Note: the PDK is modified. The flow below ran on ASAP7 with modified .lib files, in which the cells' delays, pin capacitances and power were randomly rescaled. The results are therefore not those of the original ASAP7. The other PDK files (.lef, .gds, wire RC) are unchanged.

==> config.mk <==
export PLATFORM = asap7
export DESIGN_NAME = uart_rx_deserializer
export DESIGN_NICKNAME = d
export VERILOG_FILES = /design/src/rtl/uart_rx_deserializer.sv
export SDC_FILE = /design/constraint.sdc
export NUM_CORES = 1
export LEC_CHECK = 0
export BC_NLDM_LIB_FILES = /design/modified/asap7sc7p5t_AO_RVT_FF_nldm_211120.lib /design/modified/asap7sc7p5t_INVBUF_RVT_FF_nldm_220122.lib /design/modified/asap7sc7p5t_OA_RVT_FF_nldm_211120.lib /design/modified/asap7sc7p5t_SIMPLE_RVT_FF_nldm_211120.lib /design/modified/asap7sc7p5t_SEQ_RVT_FF_nldm_220123.lib
export BUFFER_PORTS_ARGS = -buffer_cell BUFx2_ASAP7_75t_R
export CORE_AREA = 1 1 8.2 8.4
export CORNER = BC
export CTS_CLUSTER_DIAMETER = 10
export DETAILED_ROUTE_END_ITERATION = 12
export DIE_AREA = 0 0 9.2 9.4
export HOLD_SLACK_MARGIN = 5.0
export PLACE_DENSITY = 0.81
export SETUP_SLACK_MARGIN = 20.0
export SLEW_MARGIN = 30
export SYNTH_ARGS = -nofsm -noshare
export SYNTH_HDL_FRONTEND = slang
export SYNTH_SLANG_ARGS = --single-unit
==> constraint.sdc <==
# times in ps, capacitances in fF
create_clock -name clk -period 230 [get_ports clk]
set_input_delay 11.5 -clock clk [delete_from_list [all_inputs] [get_ports clk]]
set_output_delay 11.5 -clock clk [all_outputs]
set_load 1 [all_outputs]
==> src/rtl/uart_rx_deserializer.sv <==
// uart_rx_deserializer: 16x-oversampling UART receive front end producing one
// FIFO write strobe per character with MC68681-style parity/framing/break status.
module uart_rx_deserializer #(
    parameter int SYNC_STAGES = 2
) (
    input  logic       clk,
    input  logic       reset_n,
    input  logic       baud_x16_en,
    input  logic       rxd,
    input  logic       rx_enable,
    input  logic [1:0] bits_per_char,
    input  logic       par_en,
    input  logic       par_odd,
    output logic       wr,
    output logic [7:0] d_out,
    output logic       par_err,
    output logic       frame_err,
    output logic       rcv_break,
    output logic       busy
);
    typedef enum logic [2:0] {IDLE, START, DATA, PARITY, STOP, BREAK_WAIT} state_t;

    state_t                 state;
    logic [SYNC_STAGES-1:0] sync;
    logic [3:0]             cnt;
    logic [2:0]             bit_idx;
    logic [7:0]             shreg;
    logic                   par_bit;
    logic                   perr;
    logic                   rxd_s;
    logic [2:0]             last_bit;
    logic                   brk_now;

    assign rxd_s    = sync[SYNC_STAGES-1];
    assign last_bit = {1'b0, bits_per_char} + 3'd4;
    assign brk_now  = (shreg == 8'h00) && !par_bit && !rxd_s;
    assign busy     = (state != IDLE);

    always_ff @(posedge clk or negedge reset_n) begin
        if (!reset_n)
            sync <= '1;
        else
            sync <= {sync[SYNC_STAGES-2:0], rxd};
    end

    always_ff @(posedge clk or negedge reset_n) begin
        if (!reset_n) begin
            state     <= IDLE;
            cnt       <= 4'd0;
            bit_idx   <= 3'd0;
            shreg     <= 8'h00;
            par_bit   <= 1'b0;
            perr      <= 1'b0;
            wr        <= 1'b0;
            d_out     <= 8'h00;
            par_err   <= 1'b0;
            frame_err <= 1'b0;
            rcv_break <= 1'b0;
        end else begin
            wr <= 1'b0;
            if (!rx_enable) begin
                state <= IDLE;
                cnt   <= 4'd0;
            end else if (baud_x16_en) begin
                cnt <= cnt + 4'd1;
                case (state)
                    IDLE: if (!rxd_s) begin
                        state   <= START;
                        cnt     <= 4'd0;
                        bit_idx <= 3'd0;
                        shreg   <= 8'h00;
                        par_bit <= 1'b0;
                        perr    <= 1'b0;
                    end
                    // Mid start bit is reached as the counter steps onto 7.
                    START: if (cnt == 4'd6) begin
                        cnt   <= 4'd0;
                        state <= rxd_s ? IDLE : DATA;
                    end
                    DATA: if (cnt == 4'd15) begin
                        shreg[bit_idx] <= rxd_s;
                        bit_idx        <= bit_idx + 3'd1;
                        if (bit_idx == last_bit)
                            state <= par_en ? PARITY : STOP;
                    end
                    PARITY: if (cnt == 4'd15) begin
                        par_bit <= rxd_s;
                        perr    <= rxd_s != (^shreg ^ par_odd);
                        state   <= STOP;
                    end
                    STOP: if (cnt == 4'd15) begin
                        wr        <= 1'b1;
                        d_out     <= shreg;
                        frame_err <= !rxd_s;
                        par_err   <= perr && !brk_now;
                        rcv_break <= brk_now;
                        state     <= rxd_s ? IDLE : BREAK_WAIT;
                    end
                    BREAK_WAIT: if (rxd_s) state <= IDLE;
                    default: state <= IDLE;
                endcase
            end
        end
    end
endmodule

==> asap7_excerpts/config.mk <==
# Excerpt of asap7/config.mk
# The design's config.mk overrides what is set with ?=.
export DONT_USE_CELLS          = *x1p*_ASAP7* *xp*_ASAP7*
export DONT_USE_CELLS          += SDF* ICG*
export MIN_ROUTING_LAYER       ?= M2
export MIN_CLK_ROUTING_LAYER   ?= M4
export MAX_ROUTING_LAYER       ?= M7
==> asap7_excerpts/tech.lef <==
# Excerpt of asap7/lef/asap7_tech_1x_201209.lef
LAYER M1
  TYPE ROUTING ;
  DIRECTION VERTICAL ;
  PITCH 0.036 ;
  WIDTH 0.018 ;
END M1
LAYER M2
  TYPE ROUTING ;
  DIRECTION HORIZONTAL ;
  WIDTH 0.018 ;
  PITCH 0.045 0.036 ;
END M2
LAYER M3
  TYPE ROUTING ;
  DIRECTION VERTICAL ;
  PITCH 0.036 ;
  WIDTH 0.018 ;
END M3
LAYER M4
  TYPE ROUTING ;
  DIRECTION HORIZONTAL ;
  PITCH 0.048 ;
  WIDTH 0.024 ;
END M4
LAYER M5
  TYPE ROUTING ;
  DIRECTION VERTICAL ;
  PITCH 0.048 ;
  WIDTH 0.024 ;
END M5
LAYER M6
  TYPE ROUTING ;
  DIRECTION HORIZONTAL ;
  PITCH 0.064 ;
  WIDTH 0.032 ;
END M6
LAYER M7
  TYPE ROUTING ;
  DIRECTION VERTICAL ;
  PITCH 0.064 ;
  WIDTH 0.032 ;
  TYPE ROUTING ;
  DIRECTION VERTICAL ;
END M7
# Excerpt of asap7/lef/asap7sc7p5t_28_R_1x_220121a.lef
SITE asap7sc7p5t
  CLASS CORE ;
  SIZE 0.054 BY 0.270 ;
END asap7sc7p5t
==> asap7_excerpts/setRC.tcl <==
# Excerpt of asap7/setRC.tcl
# Resistance in kohm and capacitance in fF, per um of wire. Final timing uses extracted values instead.
set_layer_rc -layer M2 -resistance 4.62311E-02 -capacitance 1.84542E-01
set_layer_rc -layer M3 -resistance 3.63251E-02 -capacitance 1.53955E-01
set_layer_rc -layer M4 -resistance 2.03083E-02 -capacitance 1.89434E-01
set_layer_rc -layer M5 -resistance 1.93005E-02 -capacitance 1.71593E-01
set_layer_rc -layer M6 -resistance 1.18619E-02 -capacitance 1.76146E-01
set_layer_rc -layer M7 -resistance 1.25311E-02 -capacitance 1.47030E-01
set_wire_rc -signal -resistance 3.23151E-02 -capacitance 1.73323E-01
set_wire_rc -clock -resistance 5.13971E-02 -capacitance 1.44549E-01
==> asap7_excerpts/modified/cells.lib <==
/* modified .lib (not the original values) */
/* Excerpt of the modified library that the flow read. Cells: for some kinds of gate, the type with
   the most instances after synthesis. It also covers part of the worst setup path after synthesis.
   Delay tables are given for some arcs of that path, cut to the rows and columns near its slews and
   loads. Further tables are examples, with their first few index points only. All files have the
   units and conditions of the first. Everything else is left out. */
/* /design/modified/asap7sc7p5t_AO_RVT_FF_nldm_211120.lib (modified) */
library (asap7sc7p5t_AO_RVT_FF_nldm_211120) {
  delay_model : table_lookup;
  capacitive_load_unit (1,ff);
  leakage_power_unit : "1pW";
  time_unit : "1ps";
  voltage_unit : "1V";
  nom_voltage : 0.77;
  lu_table_template (delay_template_7x7_x1) {
    variable_1 : input_net_transition;
    variable_2 : total_output_net_capacitance;
  }
  power_lut_template (power_template_7x7_x1) {
    variable_1 : input_transition_time;
    variable_2 : total_output_net_capacitance;
  }
  cell (AO21x1_ASAP7_75t_R) {
    area : 0.08748;
    leakage_power () {
      value : 77.9143;
    }
    pin (Y) {
      direction : output;
      function : "(A1 * A2) + (B)";
      timing () {
        related_pin : "A1";
        timing_sense : positive_unate;
        timing_type : combinational;
        cell_rise (delay_template_7x7_x1) {
          index_1 ("5, 10");
          index_2 ("0.72, 1.44");
          values ( \
            "8.61385, 10.2029", \
            "9.22719, 10.8188" \
          );
        }
      }
      internal_power () {
        related_pin : "B";
        when : "(!A1 * !A2)";
        rise_power (power_template_7x7_x1) {
          index_1 ("5, 10, 20");
          index_2 ("0.72, 1.44");
          values ( \
            "0.183108, 0.191722", \
            "0.174316, 0.181404", \
            "0.169168, 0.175593" \
          );
        }
      }
    }
    pin (A1) {
      direction : input;
      capacitance : 0.570407;
    }
    pin (A2) {
      direction : input;
      capacitance : 0.583439;
    }
    pin (B) {
      direction : input;
      capacitance : 0.583706;
    }
  }
}
/* /design/modified/asap7sc7p5t_INVBUF_RVT_FF_nldm_220122.lib (modified) */
library (asap7sc7p5t_INVBUF_RVT_FF_nldm_211120) {
  lu_table_template (delay_template_7x7_x1) {
    variable_1 : input_net_transition;
    variable_2 : total_output_net_capacitance;
  }
  cell (BUFx2_ASAP7_75t_R) {
    area : 0.0729;
    leakage_power () {
      value : 100.895;
    }
    pin (Y) {
      direction : output;
      function : "A";
    }
    pin (A) {
      direction : input;
      capacitance : 0.473174;
    }
  }
  cell (BUFx3_ASAP7_75t_R) {
    area : 0.08748;
    pin (Y) {
      direction : output;
      function : "A";
      timing () {
        related_pin : "A";
        timing_sense : positive_unate;
        timing_type : combinational;
        cell_rise (delay_template_7x7_x1) {
          index_1 ("10, 20");
          index_2 ("1.44, 2.88, 5.76, 11.52");
          values ( \
            "13.2591, 14.9254, 17.841, 23.2012", \
            "15.9838, 17.67, 20.5983, 25.9151" \
          );
        }
      }
    }
    pin (A) {
      direction : input;
      capacitance : 0.568681;
    }
  }
  cell (INVx1_ASAP7_75t_R) {
    area : 0.04374;
    leakage_power () {
      value : 23.8098;
    }
    pin (Y) {
      direction : output;
      function : "!A";
      timing () {
        related_pin : "A";
        timing_sense : negative_unate;
        timing_type : combinational;
        cell_rise (delay_template_7x7_x1) {
          index_1 ("10, 20");
          index_2 ("0.72, 1.44, 2.88");
          values ( \
            "7.86955, 10.4392, 14.98", \
            "10.3367, 13.75, 19.1284" \
          );
        }
      }
    }
    pin (A) {
      direction : input;
      capacitance : 0.670042;
    }
  }
}
/* /design/modified/asap7sc7p5t_OA_RVT_FF_nldm_211120.lib (modified) */
library (asap7sc7p5t_OA_RVT_FF_nldm_211120) {
  lu_table_template (delay_template_7x7_x1) {
    variable_1 : input_net_transition;
    variable_2 : total_output_net_capacitance;
  }
  cell (OA21x2_ASAP7_75t_R) {
    area : 0.10206;
    leakage_power () {
      value : 86.4269;
    }
    pin (Y) {
      direction : output;
      function : "(A1 * B) + (A2 * B)";
      timing () {
        related_pin : "A2";
        timing_sense : positive_unate;
        timing_type : combinational;
        cell_rise (delay_template_7x7_x1) {
          index_1 ("10, 20, 40");
          index_2 ("1.44, 2.88");
          values ( \
            "11.117, 12.8182", \
            "12.9436, 14.6403", \
            "15.4426, 17.1836" \
          );
        }
      }
    }
    pin (A1) {
      direction : input;
      capacitance : 0.562705;
    }
    pin (A2) {
      direction : input;
      capacitance : 0.590126;
    }
    pin (B) {
      direction : input;
      capacitance : 0.579052;
    }
  }
}
/* /design/modified/asap7sc7p5t_SIMPLE_RVT_FF_nldm_211120.lib (modified) */
library (asap7sc7p5t_SIMPLE_RVT_FF_nldm_250407) {
  lu_table_template (delay_template_7x7) {
    variable_1 : input_net_transition;
    variable_2 : total_output_net_capacitance;
  }
  power_lut_template (power_template_7x7) {
    variable_1 : input_transition_time;
    variable_2 : total_output_net_capacitance;
  }
  cell (AND3x1_ASAP7_75t_R) {
    area : 0.08748;
    cell_leakage_power : 79.9581;
    leakage_power () {
      value : 79.9581;
    }
    pin (Y) {
      direction : output;
      function : "(A * B * C)";
    }
    pin (A) {
      direction : input;
      capacitance : 0.503058;
    }
    pin (B) {
      direction : input;
      capacitance : 0.471584;
    }
    pin (C) {
      direction : input;
      capacitance : 0.496971;
    }
  }
  cell (AND4x1_ASAP7_75t_R) {
    area : 0.10206;
    pin (Y) {
      direction : output;
      function : "(A * B * C * D)";
      timing () {
        related_pin : "C";
        timing_sense : positive_unate;
        timing_type : combinational;
        cell_rise (delay_template_7x7) {
          index_1 ("5, 10, 20");
          index_2 ("0.72, 1.44, 2.88");
          values ( \
            "25.6859, 29.1777, 35.0382", \
            "26.5956, 30.0903, 35.9388", \
            "28.3338, 31.8196, 37.6638" \
          );
        }
      }
    }
    pin (A) {
      direction : input;
      capacitance : 0.506344;
    }
    pin (B) {
      direction : input;
      capacitance : 0.472671;
    }
    pin (C) {
      direction : input;
      capacitance : 0.471325;
    }
    pin (D) {
      direction : input;
      capacitance : 0.485143;
    }
  }
  cell (NAND2x1_ASAP7_75t_R) {
    area : 0.08748;
    cell_leakage_power : 52.5764;
    leakage_power () {
      value : 52.5764;
    }
    pin (Y) {
      direction : output;
      function : "(!A) + (!B)";
      timing () {
        related_pin : "A";
        timing_sense : negative_unate;
        timing_type : combinational;
        cell_rise (delay_template_7x7) {
          index_1 ("5, 10, 20");
          index_2 ("0.72, 1.44, 2.88");
          values ( \
            "5.50601, 6.92761, 9.691", \
            "6.66973, 8.09982, 10.882", \
            "8.72895, 10.4305, 13.3224" \
          );
        }
      }
      internal_power () {
        related_pin : "B";
        rise_power (power_template_7x7) {
          index_1 ("5, 10");
          index_2 ("0.72, 1.44, 2.88");
          values ( \
            "0.354819, 0.387932, 0.418229", \
            "0.323616, 0.352345, 0.38576" \
          );
        }
      }
    }
    pin (A) {
      direction : input;
      capacitance : 0.938713;
    }
    pin (B) {
      direction : input;
      capacitance : 0.940078;
    }
  }
  cell (NOR2x1_ASAP7_75t_R) {
    area : 0.08748;
    cell_leakage_power : 46.3316;
    leakage_power () {
      value : 46.3316;
    }
    pin (Y) {
      direction : output;
      function : "(!A * !B)";
      timing () {
        related_pin : "A";
        timing_sense : negative_unate;
        timing_type : combinational;
        cell_rise (delay_template_7x7) {
          index_1 ("5, 10");
          index_2 ("0.72, 1.44");
          values ( \
            "4.59917, 5.87965", \
            "5.42528, 6.74663" \
          );
        }
      }
    }
    pin (A) {
      direction : input;
      capacitance : 0.762608;
    }
    pin (B) {
      direction : input;
      capacitance : 0.772933;
    }
  }
  cell (OR3x1_ASAP7_75t_R) {
    area : 0.08748;
    cell_leakage_power : 40.7718;
    leakage_power () {
      value : 40.7718;
    }
    pin (Y) {
      direction : output;
      function : "(A) + (B) + (C)";
    }
    pin (A) {
      direction : input;
      capacitance : 0.431439;
    }
    pin (B) {
      direction : input;
      capacitance : 0.404703;
    }
    pin (C) {
      direction : input;
      capacitance : 0.426537;
    }
  }
  cell (OR4x1_ASAP7_75t_R) {
    area : 0.10206;
    pin (Y) {
      direction : output;
      function : "(A) + (B) + (C) + (D)";
      timing () {
        related_pin : "B";
        timing_sense : positive_unate;
        timing_type : combinational;
        cell_fall (delay_template_7x7) {
          index_1 ("20, 40, 80");
          index_2 ("2.88, 5.76, 11.52");
          values ( \
            "23.7344, 29.2047, 38.9516", \
            "26.517, 32.0613, 41.8261", \
            "30.8357, 36.4925, 46.4618" \
          );
        }
      }
    }
    pin (A) {
      direction : input;
      capacitance : 0.433574;
    }
    pin (B) {
      direction : input;
      capacitance : 0.405006;
    }
    pin (C) {
      direction : input;
      capacitance : 0.40414;
    }
    pin (D) {
      direction : input;
      capacitance : 0.416092;
    }
  }
  cell (TIEHIx1_ASAP7_75t_R) {
    area : 0.04374;
    cell_leakage_power : 0.709174;
    leakage_power () {
      value : 0.709174;
    }
    pin (H) {
      direction : output;
      function : "1";
    }
  }
  cell (XNOR2x2_ASAP7_75t_R) {
    area : 0.16038;
    cell_leakage_power : 98.7936;
    leakage_power () {
      value : 98.7936;
    }
    pin (Y) {
      direction : output;
      function : "(A * B) + (!A * !B)";
      timing () {
        related_pin : "A";
        timing_sense : non_unate;
        timing_type : combinational;
        cell_rise (delay_template_7x7) {
          index_1 ("5, 10");
          index_2 ("1.44, 2.88, 5.76");
          values ( \
            "24.2603, 26.9132, 31.676", \
            "25.6121, 28.2713, 33.0293" \
          );
        }
      }
    }
    pin (A) {
      direction : input;
      capacitance : 0.865792;
    }
    pin (B) {
      direction : input;
      capacitance : 0.811472;
    }
  }
}
/* /design/modified/asap7sc7p5t_SEQ_RVT_FF_nldm_220123.lib (modified) */
library (asap7sc7p5t_SEQ_RVT_FF_nldm_220123) {
  lu_table_template (delay_template_7x7) {
    variable_1 : input_net_transition;
    variable_2 : total_output_net_capacitance;
  }
  power_lut_template (passive_power_template_7x1) {
    variable_1 : input_transition_time;
  }
  cell (DFFASRHQNx1_ASAP7_75t_R) {
    area : 0.37908;
    leakage_power () {
      value : 173.511;
    }
    pin (QN) {
      direction : output;
      function : "IQN";
      timing () {
        related_pin : "CLK";
        timing_sense : non_unate;
        timing_type : rising_edge;
        cell_fall (delay_template_7x7) {
          index_1 ("5, 10");
          index_2 ("1.44, 2.88, 5.76");
          values ( \
            "35.1834, 40.6782, 49.0592", \
            "36.5208, 42.0162, 50.3947" \
          );
        }
      }
    }
    pin (CLK) {
      direction : input;
      capacitance : 0.422648;
      internal_power () {
        when : "(!D * !RESETN * !SETN * !QN)";
        rise_power (passive_power_template_7x1) {
          index_1 ("5, 10");
          values ( \
            "0.67569, 0.665913" \
          );
        }
      }
    }
    pin (D) {
      direction : input;
      capacitance : 0.52368;
    }
    pin (RESETN) {
      direction : input;
      capacitance : 0.674444;
    }
    pin (SETN) {
      direction : input;
      capacitance : 0.978146;
    }
    ff (IQN,IQNN) {
      clear : "!SETN";
      clocked_on : "CLK";
      next_state : "!D";
      preset : "!RESETN";
    }
  }
}
The following results are with the modified .lib, not the original.
Cells and area after synthesis, for the excerpt's cell types --
Cells by type:
- DFFASRHQNx1 | number 34, total area 12.889 µm²
- INVx1 | number 27, total area 1.181 µm²
- AO21x1 | number 19, total area 1.662 µm²
- NAND2x1 | number 17, total area 1.487 µm²
- OA21x2 | number 13, total area 1.327 µm²
- AND3x1 | number 9, total area 0.787 µm²
- AND4x1 | number 8, total area 0.816 µm²
- BUFx2 | number 8, total area 0.583 µm²
- XNOR2x2 | number 7, total area 1.123 µm²
- NOR2x1 | number 5, total area 0.437 µm²
- OR3x1 | number 5, total area 0.437 µm²
- OR4x1 | number 4, total area 0.408 µm²
- BUFx3 | number 4, total area 0.350 µm²
- TIEHIx1 | number 1, total area 0.044 µm²
- other types (17) | number 49, total area 6.051 µm²
- total | number 210, total area 29.583 µm²

Slew, load and delay along the worst setup path after synthesis --
No wires, ideal clock.
Start of the path: kind register -> register, launch clock arrival 0.0 ps
Arcs:
- DFFASRHQNx1 | timing arc CLK to QN, edge in and out rise to fall, input transition 0.0 ps, fanout 7, load 4.22 fF, cell delay 43.2 ps
- OR4x1 | timing arc B to Y, edge in and out fall to fall, input transition 28.9 ps, fanout 8, load 3.52 fF, cell delay 26.2 ps
- INVx1 | timing arc A to Y, edge in and out fall to rise, input transition 16.5 ps, fanout 2, load 0.94 fF, cell delay 10.4 ps
- AND4x1 | timing arc C to Y, edge in and out rise to rise, input transition 12.4 ps, fanout 1, load 0.57 fF, cell delay 26.3 ps
- BUFx3 | timing arc A to Y, edge in and out rise to rise, input transition 11.6 ps, fanout 5, load 4.32 fF, cell delay 16.8 ps
- BUFx3 | timing arc A to Y, edge in and out rise to rise, input transition 12.1 ps, fanout 10, load 6.97 fF, cell delay 19.5 ps
- OA21x2 | timing arc A2 to Y, edge in and out rise to rise, input transition 17.2 ps, fanout 1, load 0.52 fF, cell delay 11.4 ps
End of the path: data arrival time 153.9 ps, data required time 217.4 ps, slack 63.6 ps

The following results are with the modified .lib, not the original.
==> flow_metrics.tcl <==
set metrics [dict create \
    core_area_um2 52.0 \
    finalSetupViolCount 0 \
    syn2layout_area_growth_pct 16.1 \
    path_clk_slew_ps 21 \
    place.gp.congestion 0.523 \
    p_per_area_mw_per_mm2 17900 \
    holdWs_ps 3.89 \
    synth_seq_cells 34 \
    cts_sinks 34 \
    synth_warnings 1 \
    vias_per_cell 6.41 \
    fillers 287 \
    drt_iter0_markers 83 \
    die_area_um2 86.5 \
    die_h_um 9.40 \
    synthSimpleGateAreaFrac_pct 18.9 \
    slowest_delay_ps 60 \
    crit_path_end_kind "register" \
    status "finished, final reports clean" \
    cts_max_level 2 \
    routedWlPerCell_um 1.53 \
    port_buffers 21 \
    ir_worst_vdd_mv 3.95 \
    r2r_cells 5 \
    synth_xor_area_share_pct 6.65 \
    rsz0062_at_grt "false" \
    grt_max_degree 35 \
    seq_area_frac_synth_pct 43.6 \
    critPathLaunchType "register" \
    worst_pin_slew_ps 96.5 \
    synth_area_um2 29.6 \
    tns_ps 0 \
    layout-drive-gt1-share_pct 29.1 \
    ant_nets 0 \
    max-cap-violations 0 \
    cp.required_ps 254 \
    ios 22 \
    synth.distinct_cells 31 \
    drc 0 \
    skew_ps 2.75 \
    synth_comb_area_leader "compound AO/OA/AOI/OAI gates" \
    grt_pass1_wl_um 835 \
    final_nets 276 \
    clock_latency_ps 36 \
    maxSlewViolCount 0 \
    hp-class "input pin to asynchronous set/reset pin" \
    fin_crit_sh_pct 85.3 \
    synth_compound_area_share_pct 22.6 \
    wl_m3_um 252 \
    cts_buffers 5 \
    critPathKind "register to register" \
    die_w_um 9.20 \
    top_layer_used "M5" \
    crit_chain "AND3x4 > AO21x1 > AOI21x1 > AND4x1 > AO32x1" \
    fmaxAchievable_mhz 5100 \
    drt-m2-wl_um 183 \
    wl_m4_um 46 \
    period_minus_slack_ps 196 \
    arrival_ps 220 \
    hpwl_um 368 \
    cp_slowest_cell "DFFASRHQNx1" \
    clock_path_buffers 2 \
    cts_tree "done" \
    grt_pass1_vias 1900 \
    fp-row-count 27 \
    cp_max_fo 10 \
    start_util_pct 56.9 \
    finalNonFillerCells 322 \
    avgSynthCellArea_um2 0.141 \
    total_power_uw 616 \
    syn_inst 210 \
    cts_resized 0 \
    leakagePower_nw 15.6 \
    grt_use_total_pct 7.50 \
    hold_viol 0 \
    final_cell_area_um2 34.4 \
    cts_root_buf "BUFx2" \
    grt_overflow 0 \
    cts_setup_buffers 0 \
    firstDrtPassIters 3 \
    cts_hold_buf 7 \
    final_cell_mix "DFFASRHQNx1, TIEHIx1, BUFx2, INVx1, AO21x1" \
    maxSlewHeadroom_pct 69.8 \
    placed_area_um2 33.2 \
    route.vias.total 2064 \
    synthAdderAreaFrac_pct 0 \
    dp_cells 307 \
    routed_wl_um 494 \
    diodes 0 \
]
## stage by stage
step | setup WS, ps | util [%]
floorplan | 63.6 | -
global placement | 42.8 | 63.9
detailed placement | 39.6 | 63.9
CTS | 37.0 | 66.1
global route | 31.1 | 66.1
finish | 33.8 | 66.1
## synth_stat cells
| cell | count | area [um2] |
|---|---|---|
| NAND2x1 | 17 | 1.49 |
| AO21x1 | 19 | 1.66 |
| AO221x1 | 2 | 0.292 |
| OR2x2 | 2 | 0.175 |
| BUFx6f | 1 | 0.146 |
| AND3x1 | 9 | 0.787 |
| TIEHIx1 | 1 | 0.0437 |
| AND3x4 | 1 | 0.204 |
| OR5x1 | 2 | 0.233 |
| INVx4 | 1 | 0.0875 |
| AND4x1 | 8 | 0.816 |
| INVx1 | 27 | 1.18 |
| OR3x1 | 5 | 0.437 |
| DFFASRHQNx1 | 34 | 12.9 |
| NOR2x1 | 5 | 0.437 |
| OA211x2 | 5 | 0.583 |
| OAI21x1 | 4 | 0.467 |
| XNOR2x2 | 7 | 1.12 |
| BUFx3 | 4 | 0.350 |
| BUFx2 | 8 | 0.583 |
| XNOR2x1 | 3 | 0.525 |
| AO32x1 | 5 | 0.583 |
| OA31x2 | 1 | 0.219 |
| INVx2 | 1 | 0.0583 |
| AOI211x1 | 1 | 0.175 |
| AOI21x1 | 8 | 0.933 |
| OAI22x1 | 3 | 0.437 |
| XOR2x2 | 2 | 0.321 |
| AND2x2 | 7 | 0.612 |
| OA21x2 | 13 | 1.33 |
| OR4x1 | 4 | 0.408 |
## where the power goes
part | total, mW | leakage, nW | switching [mW] | internal, mW
sequential | 0.318 | 3.22 | 0.0194 | 0.298
combinational | 0.143 | 12.0 | 0.0528 | 0.0903
clock | 0.156 | 0.427 | 0.0645 | 0.0912
total | 0.616 | 15.6 | 0.137 | 0.480
## registers in the layout, summed over array words and instances (netlist names)
name	cells
shreg	8
cnt	4
sync	2
d_out	8
frame_err	1
state	3
rcv_break	1
par_err	1
wr	1
par_bit	1
perr	1
bit_idx	3
## metal layers
| layer | global-route usage (%) | vias to the layer above |
|---|---|---|
| M4 | 2.19 | 18 |
| M2 | 17.0 | 1106 |
| M7 | 0 | - |
| M1 | - | 792 |
| M5 | 1.99 | 0 |
| M3 | 15.3 | 148 |
| M6 | 0 | 0 |
## worst max-delay path, delay by kind of cell, from the launching register on
family             cells  cell delay [ps]
AOI/OAI and AO/OA      3               44
DFF                    1               60
and+or+nand+nor        2               79
## layout make-up
cell class              count  area, um2  area share (%)
well taps                  54       1.57            4.58
tie cells                  34       1.49            4.33
clock buffers               7      0.554            1.61
inverters                  29       1.33            3.86
clock inverters             1     0.0583           0.170
repair buffers             30       2.22            6.45
flip-flops and latches     34       12.9            37.5
multi-input cells         133       14.2            41.5
## worst paths after layout
path                                       from                    to  slack, ps
setup / recovery           state[2]$_DFFE_PN0P_  shreg[0]$_DFFE_PN0P_         34
hold / removal                          reset_n  d_out[3]$_DFFE_PN0P_          4
setup reg to reg           state[2]$_DFFE_PN0P_  shreg[0]$_DFFE_PN0P_         34
hold reg to reg               sync[0]$_DFF_PN1_     sync[1]$_DFF_PN1_         30
max in group asynchronous               reset_n     sync[0]$_DFF_PN1_        186
min in group clk                         par_en  state[0]$_DFFE_PN0P_          8
## cells by family after synthesis
logic type	after synthesis
buf+inv	42
xor+xnor	12
flops	34
other cells	1
simple gates	60
compound gates	61
No activity file was read; power rests on OpenSTA's default activity.
